$ cat src/rtl/cpu_pkg.sv
// Shared definitions for the ALU/memory sequencer.
// Opcodes, FSM state encoding and response flag bit positions.
package cpu_pkg;

    localparam logic [3:0] OP_NOP     = 4'b0000;
    localparam logic [3:0] OP_STORE   = 4'b0010;
    localparam logic [3:0] OP_LOAD    = 4'b0011;
    localparam logic [3:0] OP_COMPUTE = 4'b0100;

    localparam int FLG_C = 3;
    localparam int FLG_V = 2;
    localparam int FLG_N = 1;
    localparam int FLG_Z = 0;

    typedef enum logic [2:0] {
        S_IDLE,
        S_RD,
        S_CAP,
        S_CALC,
        S_WB,
        S_RSP
    } state_t;

endpackage

$ cat src/rtl/seq_decode.sv
// Instruction word decoder for the sequencer.
// Classifies the opcode and splits out the ALU and address fields.
module seq_decode
    import cpu_pkg::*;
#(
    parameter int ADDR_W = 8
) (
    input  logic [15:0]       cmd,
    output logic              is_nop,
    output logic              is_store,
    output logic              is_load,
    output logic              is_compute,
    output logic              is_illegal,
    output logic [2:0]        op,
    output logic              sub,
    output logic [ADDR_W-1:0] addr
);

    assign op   = cmd[11:9];
    assign sub  = cmd[8];
    assign addr = cmd[ADDR_W-1:0];

    // One-hot opcode classification; anything unlisted is illegal.
    always_comb begin
        is_nop     = 1'b0;
        is_store   = 1'b0;
        is_load    = 1'b0;
        is_compute = 1'b0;
        is_illegal = 1'b0;
        unique case (cmd[15:12])
            OP_NOP:     is_nop     = 1'b1;
            OP_STORE:   is_store   = 1'b1;
            OP_LOAD:    is_load    = 1'b1;
            OP_COMPUTE: is_compute = 1'b1;
            default:    is_illegal = 1'b1;
        endcase
    end

endmodule

$ cat src/rtl/alu_mem_sequencer.sv
// Multi-cycle sequencer mastering the shared ALU and data memory.
// Orders read, ALU evaluation and write-back for one instruction at a time.
module alu_mem_sequencer
    import cpu_pkg::*;
#(
    parameter int DATA_W = 16,
    parameter int ADDR_W = 8
) (
    input  logic              clk,
    input  logic              rst,
    input  logic              instr_valid,
    output logic              instr_ready,
    input  logic [15:0]       instr_cmd,
    input  logic [DATA_W-1:0] instr_number,
    output logic [ADDR_W-1:0] mem_addr,
    output logic              mem_rd_en,
    input  logic [DATA_W-1:0] mem_rdata,
    output logic              mem_wr_en,
    output logic [DATA_W-1:0] mem_wdata,
    output logic [DATA_W-1:0] alu_a,
    output logic [DATA_W-1:0] alu_b,
    output logic [2:0]        alu_op,
    output logic              alu_sub,
    input  logic [DATA_W-1:0] alu_result,
    input  logic              alu_cout,
    input  logic              alu_overflow,
    input  logic              alu_no,
    input  logic              alu_zo,
    output logic              rsp_valid,
    input  logic              rsp_ready,
    output logic [DATA_W-1:0] rsp_result,
    output logic [3:0]        rsp_flags,
    output logic              rsp_err
);

    state_t state, state_nxt;

    logic [15:0]       cmd_reg;
    logic [DATA_W-1:0] number_reg;
    logic [ADDR_W-1:0] addr_reg;
    logic [DATA_W-1:0] opa_reg;
    logic [DATA_W-1:0] opb_reg;
    logic [2:0]        op_reg;
    logic              sub_reg;
    logic [DATA_W-1:0] result_reg;
    logic [3:0]        flags_reg;
    logic              err_reg;

    logic [15:0]       dec_cmd;
    logic              d_nop, d_store, d_load, d_compute, d_illegal;
    logic [2:0]        d_op;
    logic              d_sub;
    logic [ADDR_W-1:0] d_addr;
    logic              accept;
    logic [3:0]        load_flags;
    logic [3:0]        alu_flags;

    // In IDLE the offered word is classified, afterwards the latched one.
    assign dec_cmd = (state == S_IDLE) ? instr_cmd : cmd_reg;

    seq_decode #(.ADDR_W(ADDR_W)) u_decode (
        .cmd        (dec_cmd),
        .is_nop     (d_nop),
        .is_store   (d_store),
        .is_load    (d_load),
        .is_compute (d_compute),
        .is_illegal (d_illegal),
        .op         (d_op),
        .sub        (d_sub),
        .addr       (d_addr)
    );

    assign instr_ready = (state == S_IDLE);
    assign accept      = instr_valid && instr_ready;

    assign load_flags = {2'b00, mem_rdata[DATA_W-1], mem_rdata == '0};

    // Pack the ALU flags into their response bit positions.
    always_comb begin
        alu_flags        = '0;
        alu_flags[FLG_C] = alu_cout;
        alu_flags[FLG_V] = alu_overflow;
        alu_flags[FLG_N] = alu_no;
        alu_flags[FLG_Z] = alu_zo;
    end

    // State register.
    always_ff @(posedge clk) begin
        if (rst) state <= S_IDLE;
        else     state <= state_nxt;
    end

    // Next-state selection.
    always_comb begin
        state_nxt = state;
        unique case (state)
            S_IDLE: begin
                if (accept) begin
                    if (d_nop || d_illegal) state_nxt = S_RSP;
                    else                    state_nxt = S_RD;
                end
            end
            S_RD:   state_nxt = S_CAP;
            S_CAP:  state_nxt = d_load ? S_RSP : S_CALC;
            S_CALC: state_nxt = d_store ? S_WB : S_RSP;
            S_WB:   state_nxt = S_RSP;
            S_RSP:  if (rsp_ready) state_nxt = S_IDLE;
            default: state_nxt = S_IDLE;
        endcase
    end

    // Datapath registers loaded as the instruction advances.
    always_ff @(posedge clk) begin
        if (rst) begin
            cmd_reg    <= '0;
            number_reg <= '0;
            addr_reg   <= '0;
            opa_reg    <= '0;
            opb_reg    <= '0;
            op_reg     <= '0;
            sub_reg    <= 1'b0;
            result_reg <= '0;
            flags_reg  <= '0;
            err_reg    <= 1'b0;
        end else begin
            unique case (state)
                S_IDLE: begin
                    if (accept) begin
                        cmd_reg    <= instr_cmd;
                        number_reg <= instr_number;
                        addr_reg   <= d_addr;
                        result_reg <= '0;
                        flags_reg  <= '0;
                        err_reg    <= d_illegal;
                    end
                end
                S_CAP: begin
                    if (d_load) begin
                        result_reg <= mem_rdata;
                        flags_reg  <= load_flags;
                    end else begin
                        opa_reg <= number_reg;
                        opb_reg <= mem_rdata;
                        op_reg  <= d_op;
                        sub_reg <= d_sub;
                    end
                end
                S_CALC: begin
                    result_reg <= alu_result;
                    flags_reg  <= alu_flags;
                end
                default: ;
            endcase
        end
    end

    assign mem_rd_en = (state == S_RD) && !rst;
    assign mem_wr_en = (state == S_WB) && !rst;
    assign mem_addr  = (mem_rd_en || mem_wr_en) ? addr_reg : '0;
    assign mem_wdata = mem_wr_en ? result_reg : '0;

    assign alu_a   = rst ? '0 : opa_reg;
    assign alu_b   = rst ? '0 : opb_reg;
    assign alu_op  = rst ? '0 : op_reg;
    assign alu_sub = !rst && sub_reg;

    assign rsp_valid  = (state == S_RSP) && !rst;
    assign rsp_result = rsp_valid ? result_reg : '0;
    assign rsp_flags  = rsp_valid ? flags_reg : '0;
    assign rsp_err    = rsp_valid && err_reg;

endmodule
$ cat config.mk
export PLATFORM = asap7
export DESIGN_NAME = alu_mem_sequencer
export DESIGN_NICKNAME = d
export VERILOG_FILES = /design/src/rtl/cpu_pkg.sv /design/src/rtl/seq_decode.sv /design/src/rtl/alu_mem_sequencer.sv
export SDC_FILE = /design/constraint.sdc
export NUM_CORES = 1
export LEC_CHECK = 0
export BUFFER_PORTS_ARGS = -buffer_cell BUFx2_ASAP7_75t_R
export CORE_MARGIN = 2.5
export CORE_UTILIZATION = 53
export CORNER = TC
export DETAILED_ROUTE_END_ITERATION = 10
export GPL_TIMING_DRIVEN = 0
export PLACE_DENSITY = 0.87
export SETUP_SLACK_MARGIN = 20.0
export SYNTH_ARGS = -nofsm -noshare
export SYNTH_HDL_FRONTEND = slang
export SYNTH_SLANG_ARGS = --single-unit
$ cat constraint.sdc
# times in ps, capacitances in fF
create_clock -name clk -period 430 [get_ports clk]
set_clock_uncertainty 10 [all_clocks]
set_input_delay 21.5 -clock clk [delete_from_list [all_inputs] [get_ports clk]]
set_output_delay 21.5 -clock clk [all_outputs]
set_load 0.5 [all_outputs]
-- After elaboration in Yosys (flattened, before gate mapping)
Index checks and enable logic that the tools add are counted.
Widths: inputs -> output; s select.
- equal/unequal tests: 11
- multiplexer cells: 24
- bitwise logic cells: 1
- reductions and logical operators: 18
- operators by type and width (operator ; count):
    $mux 16 ; 7
    $pmux 16 s3 ; 1
    $pmux 3 s6 ; 1
    $logic_not 16->1 ; 1
    $mux 3 ; 5
    $mux 4 ; 3
    $pmux 4 s3 ; 1
    $eq 4x2->1 const B ; 2
    $mux 8 ; 1
    $eq 3x2->1 const B ; 2
    $eq 3x3->1 const B ; 2
    $logic_and 1x1->1 ; 6
    $reduce_and 2->1 ; 3
    $mux 1 ; 5
    $eq 4x3->1 const B ; 1
    $logic_not 4->1 ; 1
    $ne 2x2->1 const B ; 2
    $reduce_or 4->1 ; 1
    $eq 3x1->1 const B ; 1
    $logic_not 3->1 ; 1
    $reduce_and 3->1 ; 1
    $reduce_bool 3->1 ; 1
    $logic_or 1x1->1 ; 2
    $ne 2x1->1 const B ; 1
    other kinds (2) ; 2
- bits in registers: 100
- input port bits: 72
- output and inout port bits: 85
- logic and storage cells: 65

-- Longest topological paths before layout
Gate-level depths: netlist of run 1.
- depth after elaboration: 9
- gate-level depth with buffers: 10
- depth with buffers taken out: 7

-- Hierarchy
Synthesis of run 1 repeated with hierarchy kept, for this count alone.
- cell total of the unflattened synthesis: 553
- area, all modules: 71.384 sq um
- by module, submodules not included (module ; instances ; cells an instance ; area each (sq um) ; seq. area each (sq um)):
    alu_mem_sequencer ; 1 ; 530 ; 69.503 ; 29.160
    seq_decode ; 1 ; 23 ; 1.881 ; 0.000

-- Least setup slack after synthesis of run 1
Ideal clock, no wire load.
- path kind: flip-flop to flip-flop
- from: register state[1]
- to: register result_reg[5]
- library setup time: 20.2 ps
- arrival: 307.8 ps
- data required time: 399.8 ps
- setup slack: 92.1 ps
- cell stages (with the launch flop): 11
- path buffers: 3
- period minus slack after synthesis: 337.9 ps
- path through: DFFHQNx1 -> BUFx6f -> NAND3x2 -> INVx6 -> OR3x1 -> AO22x2 -> AO221x1 -> BUFx6f -> BUFx12f -> NAND2x1 -> AND3x2
- cells in the longest elaborated chain, start to end: 6
- elaborated cells on any way between the ends: 12
- classes of those cells: eq/ne (5); mux (3); reduce/logical (4)
- RTL lines (element ; line ; text):
    start: declaration ; alu_mem_sequencer.sv:36 ; state_t state, state_nxt;
    start signal: assignment ; alu_mem_sequencer.sv:90 ; else state <= state_nxt;
    $logic_not 3->1 * ; alu_mem_sequencer.sv:73 ; assign instr_ready = (state == S_IDLE);
    net instr_ready ; alu_mem_sequencer.sv:12 ; output logic instr_ready,
    $mux 16 ; alu_mem_sequencer.sv:59 ; assign dec_cmd = (state == S_IDLE) ? instr_cmd : cmd_reg;
    $eq 4x2->1 ; seq_decode.sv:30 ; unique case (cmd[15:12])
    $mux 1 ; seq_decode.sv:30 ;
    $ne 2x2->1 (no line) ; -- ;
    $reduce_and 3->1 (no line) ; -- ;
    end signal: assignment ; alu_mem_sequencer.sv:139 ; result_reg <= mem_rdata;
    end signal: assignment ; alu_mem_sequencer.sv:149 ; result_reg <= alu_result;
    end: declaration ; alu_mem_sequencer.sv:45 ; logic [DATA_W-1:0] result_reg;
The timed path passes the listed nets; every way through them passes the cells marked *.
A chain may end at the register's enable or synchronous reset.

-- Worst setup path after layout of run 1
- from: register state[1]
- to: output mem_addr[7]
- cells in the longest elaborated chain, start to end: 4
- elaborated cells on any way between the ends: 6
- classes of those cells: eq/ne (2); mux (1); reduce/logical (3)
- RTL lines (element ; line ; text):
    $eq 3x1->1 or $eq 3x3->1 (tied branches) ; alu_mem_sequencer.sv:157, alu_mem_sequencer.sv:158 ;
    $logic_and 1x1->1 (on tied branches) ; alu_mem_sequencer.sv:157, alu_mem_sequencer.sv:158 ;
    $logic_or 1x1->1 * ; alu_mem_sequencer.sv:159 ; assign mem_addr = (mem_rd_en || mem_wr_en) ? addr_reg : '0;
    $mux 8 * ; alu_mem_sequencer.sv:159 ;
    end: declaration ; alu_mem_sequencer.sv:15 ; output logic [ADDR_W-1:0] mem_addr,
Mark *: on every way between the ends. The rest lies on a longest branch, timed or not.

==> out/results.txt, run 1 <==
Max Freq = 2612 MHz
YS warnings = 1
proportion of layout cells with a drive suffix above 1 = 51.24%
Mapped Nets = 566
Critical-path top delay cell = DFFHQNx1
htree depth = 3
Reg2Reg Depth = 10
DRT Pass-1 Iters = 4
fin crit share = 89.05%
Starting DRT DRC Count = 196
CTS Hold Bufs = 140
cells after synthesis = 494
crit-path cells = BUFx6f -> INVx1 -> OR4x1 -> BUFx2 -> INVx1 -> NOR2x1 -> NOR2x1 -> BUFx2
DP Area = 78.67 sq um
Final min period = 382.9 ps
diode count = 0
CTS tree = built
Least-Margin Pin Slew = 95.78 ps
DR WL/cell = 2.303 um
Leakage = 81.36 nW
Antenna Violating Nets Remaining = 0
Buf+Inv Stages, Crit Path = 5
Yosys top cell area share = 41.25%
first-pass GRT wire length = 3057 um
Filler Cells Inserted = 539
Cell Pwr Density = 9473 nW/um^2
Hold Path Class = in -> reg
Reg-to-Reg Start = state[1]$_SDFFE_PP0P_
Final GP Congestion = 0.5520
register area = 26.83 sq um
# Max-Cap Violations = 0
crit path max fanout = 8
status = complete, no violations
layout overhead on the synthesized area = 39.86%
Post-CTS Resized = 0
hold_sp = alu_result[7]
hpwl dp = 1420 um
Die Y = 16.08 um
syn_area_per_cell = 0.1317 sq um
Core Region = 119.0 sq um
post-route cell area = 90.96 sq um
clock sinks = 92
endpoints failing setup = 0
Slew Limit Fails = 0
clk slew on worst S/H paths = 32 ps
GRT Total Usage = 9.160%
Setup WS post-layout = 47.10 ps
cts bufs inserted = 9
vias in the first global route = 5722
Startpoint Class = register
max incr delay on CP = 59 ps
Worst Path Required = 399 ps
Total Wirelength = 2045 um
Worst Setup SP = state[1]$_SDFFE_PP0P_
critical path class = reg -> out
Clock Tree Buf Depth = 2
Vias/cell = 6.809
RSZ-0062 raised after global routing = false
Netlist Area Pre-Place = 65.04 sq um
Clock Tree Root = BUFx4
Worst path depth = 8
crit end category = primary output
setup TNS = 0 ps
DRC = 0
slew margin rel. = 70.07%
Core Rows = 40
largest net degree at the start of global routing = 17
ranking of synthesized cells by area = DFFHQNx1 (41%), NOR2x1 (13%), NAND2x1 (12%)
remaining global-route overflow = 0
final net count = 875
initial core utilization = 54.67%
sequential area share after synthesis = 41.25%
final hold vios = 0
Chip Width = 16.08 um
data arrival time of the critical path = 351 ps
area of the multi-input gates = 33.67 sq um
Yosys top cell by area = DFFHQNx1
Post-CTS Setup Bufs = 0
Hold Crit Depth = 4
die area = 258.5 sq um
CP top delay family = buffers and inverters
worst skew pair latency = 68 ps
IO Pins = 157
pre-CTS WS = 76.05 ps
FF+latch count, synth = 92
Peak supply drop = 6.634 mV
Vias = 6046
Yosys cell types = 27
port buffer count = 155
-- worst paths after layout --
check,endpoint,slack [ps]
worst min-delay path,result_reg[7]$_SDFFE_PP0P_,3
worst max register to register,result_reg[6]$_SDFFE_PP0P_,67
worst min register to register,opa_reg[15]$_SDFFE_PP0P_,50
worst max-delay path,mem_addr[7],47
-- report_power, final --
part | switching [mW] | internal [mW] | total [mW]
Combinational | 0.171 | 0.165 | 0.336
Clock | 0.0964 | 0.0526 | 0.149
Sequential | 0.0404 | 0.336 | 0.377
Total | 0.308 | 0.554 | 0.862
-- logic make-up after synthesis --
family / after synthesis / synth area share, %
compound gates: 90 / 16.72
flops: 92 / 41.25
simple gates: 254 / 35.04
buf+inv: 58 / 6.994
-- layer usage --
metal	share of wire [%]	wire length (um)	GRT usage (%)	up-vias
M7	0	0	0	-
M6	0	0	0	0
M5	5.5	113	3.332	0
M4	13	262	4.202	97
M3	49	1002	19.42	495
M2	33	667	17.41	3161
M1	-	-	-	2293
-- tightest hold or removal path, delay by kind of cell --
kind	cells	cell delay, ps
simple gates	1	18
buf+inv	2	33
compound gates	1	23
-- placed cells by master, fill, tap and decap left out, types with 2 or more instances in the layout --
| cell type | count |
|---|---|
| AO32x1 | 4 |
| AOI21x1 | 2 |
| BUFx4f | 2 |
| DFFHQNx1 | 92 |
| OR3x1 | 24 |
| AND3x1 | 22 |
| BUFx2 | 336 |
| INVx5 | 4 |
| BUFx12f | 2 |
| OR4x1 | 6 |
| BUFx6f | 3 |
| AO21x1 | 21 |
| NOR2x1 | 93 |
| AOI211x1 | 9 |
| AO221x1 | 18 |
| BUFx4 | 9 |
| AND2x2 | 3 |
| OA21x2 | 8 |
| AND3x2 | 17 |
| NAND2x1 | 87 |
| OA211x2 | 25 |
| INVx1 | 13 |
-- per-stage QoR --
stage	std cells	hold slack [ps]	total power [mW]	utilization, %
floorplan	494	19.77	0.6351	-
global placement	729	38.05	0.6845	66.13
detailed placement	729	38.70	0.6895	66.13
CTS	885	0.04428	0.8526	76.27
global route	888	0.9173	0.8842	76.46
finish	888	3.161	0.8618	76.46
-- layout make-up --
class | count | area share, %
multi-input cells | 344 | 37.01
clock inverters | 5 | 0.8335
inverters | 14 | 0.7533
clock buffers | 11 | 1.218
plain buffers | 44 | 4.247
repair buffers | 298 | 23.88
flip-flops and latches | 92 | 29.49
well taps | 80 | 2.565
-- synth_stat cells --
| cell | n |
|---|---|
| OA211x2 | 25 |
| BUFx6f | 3 |
| AND3x1 | 22 |
| BUFx3 | 1 |
| AOI22x1 | 1 |
| AO22x2 | 1 |
| AO221x1 | 18 |
| OAI21x1 | 1 |
| NOR2x1 | 93 |
| INVx1 | 13 |
| NAND2x1 | 87 |
| AO21x1 | 21 |
| OR4x1 | 6 |
| AND3x2 | 17 |
| BUFx12f | 2 |
| INVx6 | 1 |
| OR3x1 | 24 |
| NAND3x2 | 1 |
| AOI211x1 | 9 |
| AO32x1 | 4 |
| OA21x2 | 8 |
| AOI21x1 | 2 |
| BUFx4f | 1 |
| OR5x1 | 1 |
| DFFHQNx1 | 92 |
| AND2x2 | 3 |
| BUFx2 | 37 |
(Power assumes the default switching activity.)
==> run 2, diff against run 1 <==
==> constraint.sdc (replaced) <==
# times in ps, capacitances in fF
create_clock -name clk -period 390 [get_ports clk]
set_clock_uncertainty 10 [all_clocks]
set_input_delay 0 -clock clk [delete_from_list [all_inputs] [get_ports clk]]
set_output_delay 0 -clock clk [all_outputs]
set_load 0.5 [all_outputs]
==> out/results.txt, run 2 (synthesized netlist as in run 1, its figures left out) <==
status = complete, no violations (unchanged)
layout overhead on the synthesized area = 49.65% (was 39.86%)
crit-path cells = BUFx6f -> NAND3x2 -> INVx6 -> OR3x1 -> AO22x2 -> AO221x1 -> BUFx2 -> AO221x1 -> BUFx2 -> AND3x2 (was BUFx6f -> INVx1 -> OR4x1 -> BUFx2 -> INVx1 -> NOR2x1 -> NOR2x1 -> BUFx2)
worst skew pair latency = 68 ps (about the same)
initial core utilization = 54.67% (unchanged)
die area = 258.5 sq um (unchanged)
Leakage = 89.69 nW (was 81.36 nW)
clock sinks = 92 (unchanged)
setup TNS = 0 ps (unchanged)
crit end category = register (was primary output)
critical path class = reg -> reg (was reg -> out)
Cell Pwr Density = 10500 nW/um^2 (was 9473 nW/um^2)
sequential share of power = 40.7% (was 43.7%)
port buffer count = 155 (unchanged)
first-pass GRT wire length = 3010 um (was 3057 um)
Startpoint Class = register (unchanged)
DRT Pass-1 Iters = 4 (unchanged)
IO Pins = 157 (unchanged)
CTS tree = built (unchanged)
Clock Tree Root = BUFx4 (unchanged)
data arrival time of the critical path = 420 ps (was 351 ps)
switching part of the total power = 35.63% (was 35.74%)
commonest non-fill, non-tap cells in the layout = BUFx2 (417), NOR2x1 (92), DFFHQNx1 (92) (was BUFx2 (336), NOR2x1 (93), DFFHQNx1 (92))
Filler Cells Inserted = 472 (was 539)
Max Freq = 2742 MHz
Total Wirelength = 2245 um (was 2045 um)
Clk pwr share = 16.2% (was 17.3%)
max incr delay on CP = 57 ps (was 59 ps)
Sw Pwr = 364.2 uW (was 308.0 uW)
P_int = 657.9 uW (was 553.7 uW)
Vias = 6444 (was 6046)
length of routed wiring on M2 = 692 um (was 667 um)
final hold vios = 0 (unchanged)
Final GP Congestion = 0.5520 (unchanged)
Die Y = 16.08 um (unchanged)
CP top delay family = compound AO/OA/AOI/OAI gates (was buffers and inverters)
M3 WL post-DR = 1147 um (was 1002 um)
Antenna Violating Nets Remaining = 0 (unchanged)
Final min period = 364.7 ps
Peak supply drop = 7.675 mV (was 6.634 mV)
crit path max fanout = 10 (was 8)
Chip Width = 16.08 um (unchanged)
remaining global-route overflow = 0 (unchanged)
slew margin rel. = 77.88% (was 70.07%)
Hold Path Class = in -> reg (unchanged)
RSZ-0062 raised after global routing = false (unchanged)
proportion of layout cells with a drive suffix above 1 = 55.99% (was 51.24%)
combinational group share of total power = 43.1% (was 39.0%)
vias in the first global route = 5744 (was 5722)
Critical-path top delay cell = DFFHQNx1 (unchanged)
htree depth = 3 (unchanged)
fin crit share = 93.52%
pre-CTS WS = 36.05 ps (was 76.05 ps)
# Max-Cap Violations = 0 (unchanged)
Core Region = 119.0 sq um (unchanged)
Clock Tree Buf Depth = 2 (unchanged)
Slew Limit Fails = 0 (unchanged)
GRT Total Usage = 9.069% (was 9.160%)
largest net degree at the start of global routing = 17 (unchanged)
final net count = 960 (was 875)
hpwl dp = 1420 um (unchanged)
Buf+Inv Stages, Crit Path = 4 (was 5)
Vias/cell = 6.623 (was 6.809)
Least-Margin Pin Slew = 70.78 ps (was 95.78 ps)
Core Rows = 40 (unchanged)
clk slew on worst S/H paths = 32 ps (about the same)
M4 Wirelength = 291 um (was 262 um)
Starting DRT DRC Count = 166 (was 196)
endpoints failing setup = 0 (unchanged)
Worst Path Required = 445 ps (was 399 ps)
DR WL/cell = 2.307 um (was 2.303 um)
Setup WS post-layout = 25.27 ps (was 47.10 ps)
diode count = 0 (unchanged)
commonest non-fill, non-tap cell in the layout = BUFx2 (unchanged)
DRC = 0 (unchanged)
cts bufs inserted = 9 (unchanged)
-- run 2: changes by cell type in the layout (fill, tap and decap cells not counted) --
cell	previous run	this run
BUFx3	1	4
NOR2x2	0	1
NOR2x1	93	92
BUFx6f	3	4
BUFx2	336	417
-- run 2: repair_timing --
action	4_1_cts	5_1_grt
endpoints found under the setup margin	0	12
resized for setup	0	1
setup buffers	0	4
hold buffers	152	72
endpoints found under the hold margin	72	31
-- run 2: layout make-up --
cell class	count	area, sq um	share of cell area (%)
Tap cell	80	2.333	2.397
Clock inverter	5	0.7582	0.7789
Timing Repair Buffer	383	28.04	28.80
Buffer	44	3.864	3.969
Multi-Input combinational cell	344	33.72	34.65
Clock buffer	11	1.108	1.138
Sequential cell	92	26.83	27.56
Inverter	14	0.6853	0.7040
-- run 2: worst register-to-register path: stages, from the launching register on --
cell and delay (ps):
DFFHQNx1 57, BUFx6f 25, NAND3x2 34, INVx6 17, OR3x1 38, AO22x2 33, AO221x1 36, BUFx2 35
AO221x1 37, BUFx2 21, AND3x2 19
-- run 2: metal layers --
metal  vias to the layer above  share of wire (%)  track usage, %
M5                           0                5.0           3.408
M2                        3315                 31           17.17
M1                        2463                  -               -
M6                           0                  0               0
M3                         553                 51           19.08
M4                         113                 13           4.322
M7                           -                  0               0
-- run 2: final timing paths --
path                                                   from                          end  slack [ps]  cells after the start
worst max-delay path                  state[0]$_SDFFE_PP0P_  result_reg[12]$_SDFFE_PP0P_          25                     10
worst min-delay path                                    rst      opa_reg[2]$_SDFFE_PP0P_         0.2                      5
worst max register to register        state[0]$_SDFFE_PP0P_  result_reg[12]$_SDFFE_PP0P_          25                     10
worst min register to register  number_reg[15]$_SDFFE_PP0P_     opa_reg[15]$_SDFFE_PP0P_          50                      2
-- run 2: per-stage QoR --
step           std cells  power (mW)  hold slack (ps)  area (sq um)  utilization, %
6_report             973       1.022           0.1808         97.34           81.81
3_5_place_dp         729      0.7602            17.20         78.67           66.13
3_3_place_gp         729      0.7547            16.55         78.67           66.13
2_1_floorplan        494      0.7002           -1.725         65.04               -
4_1_cts              897      0.9567           -40.44         91.62           77.01
5_1_grt              973       1.049           -1.737         97.34           81.81
-- run 2: power by group through the flow --
stage	registers [mW]	clock network [mW]	logic, mW
after floorplan	0.423	0	0.277
after global placement	0.426	0	0.328
after detailed placement	0.427	0	0.333
after CTS	0.415	0.162	0.380
after global routing	0.419	0.174	0.456
final	0.416	0.166	0.440
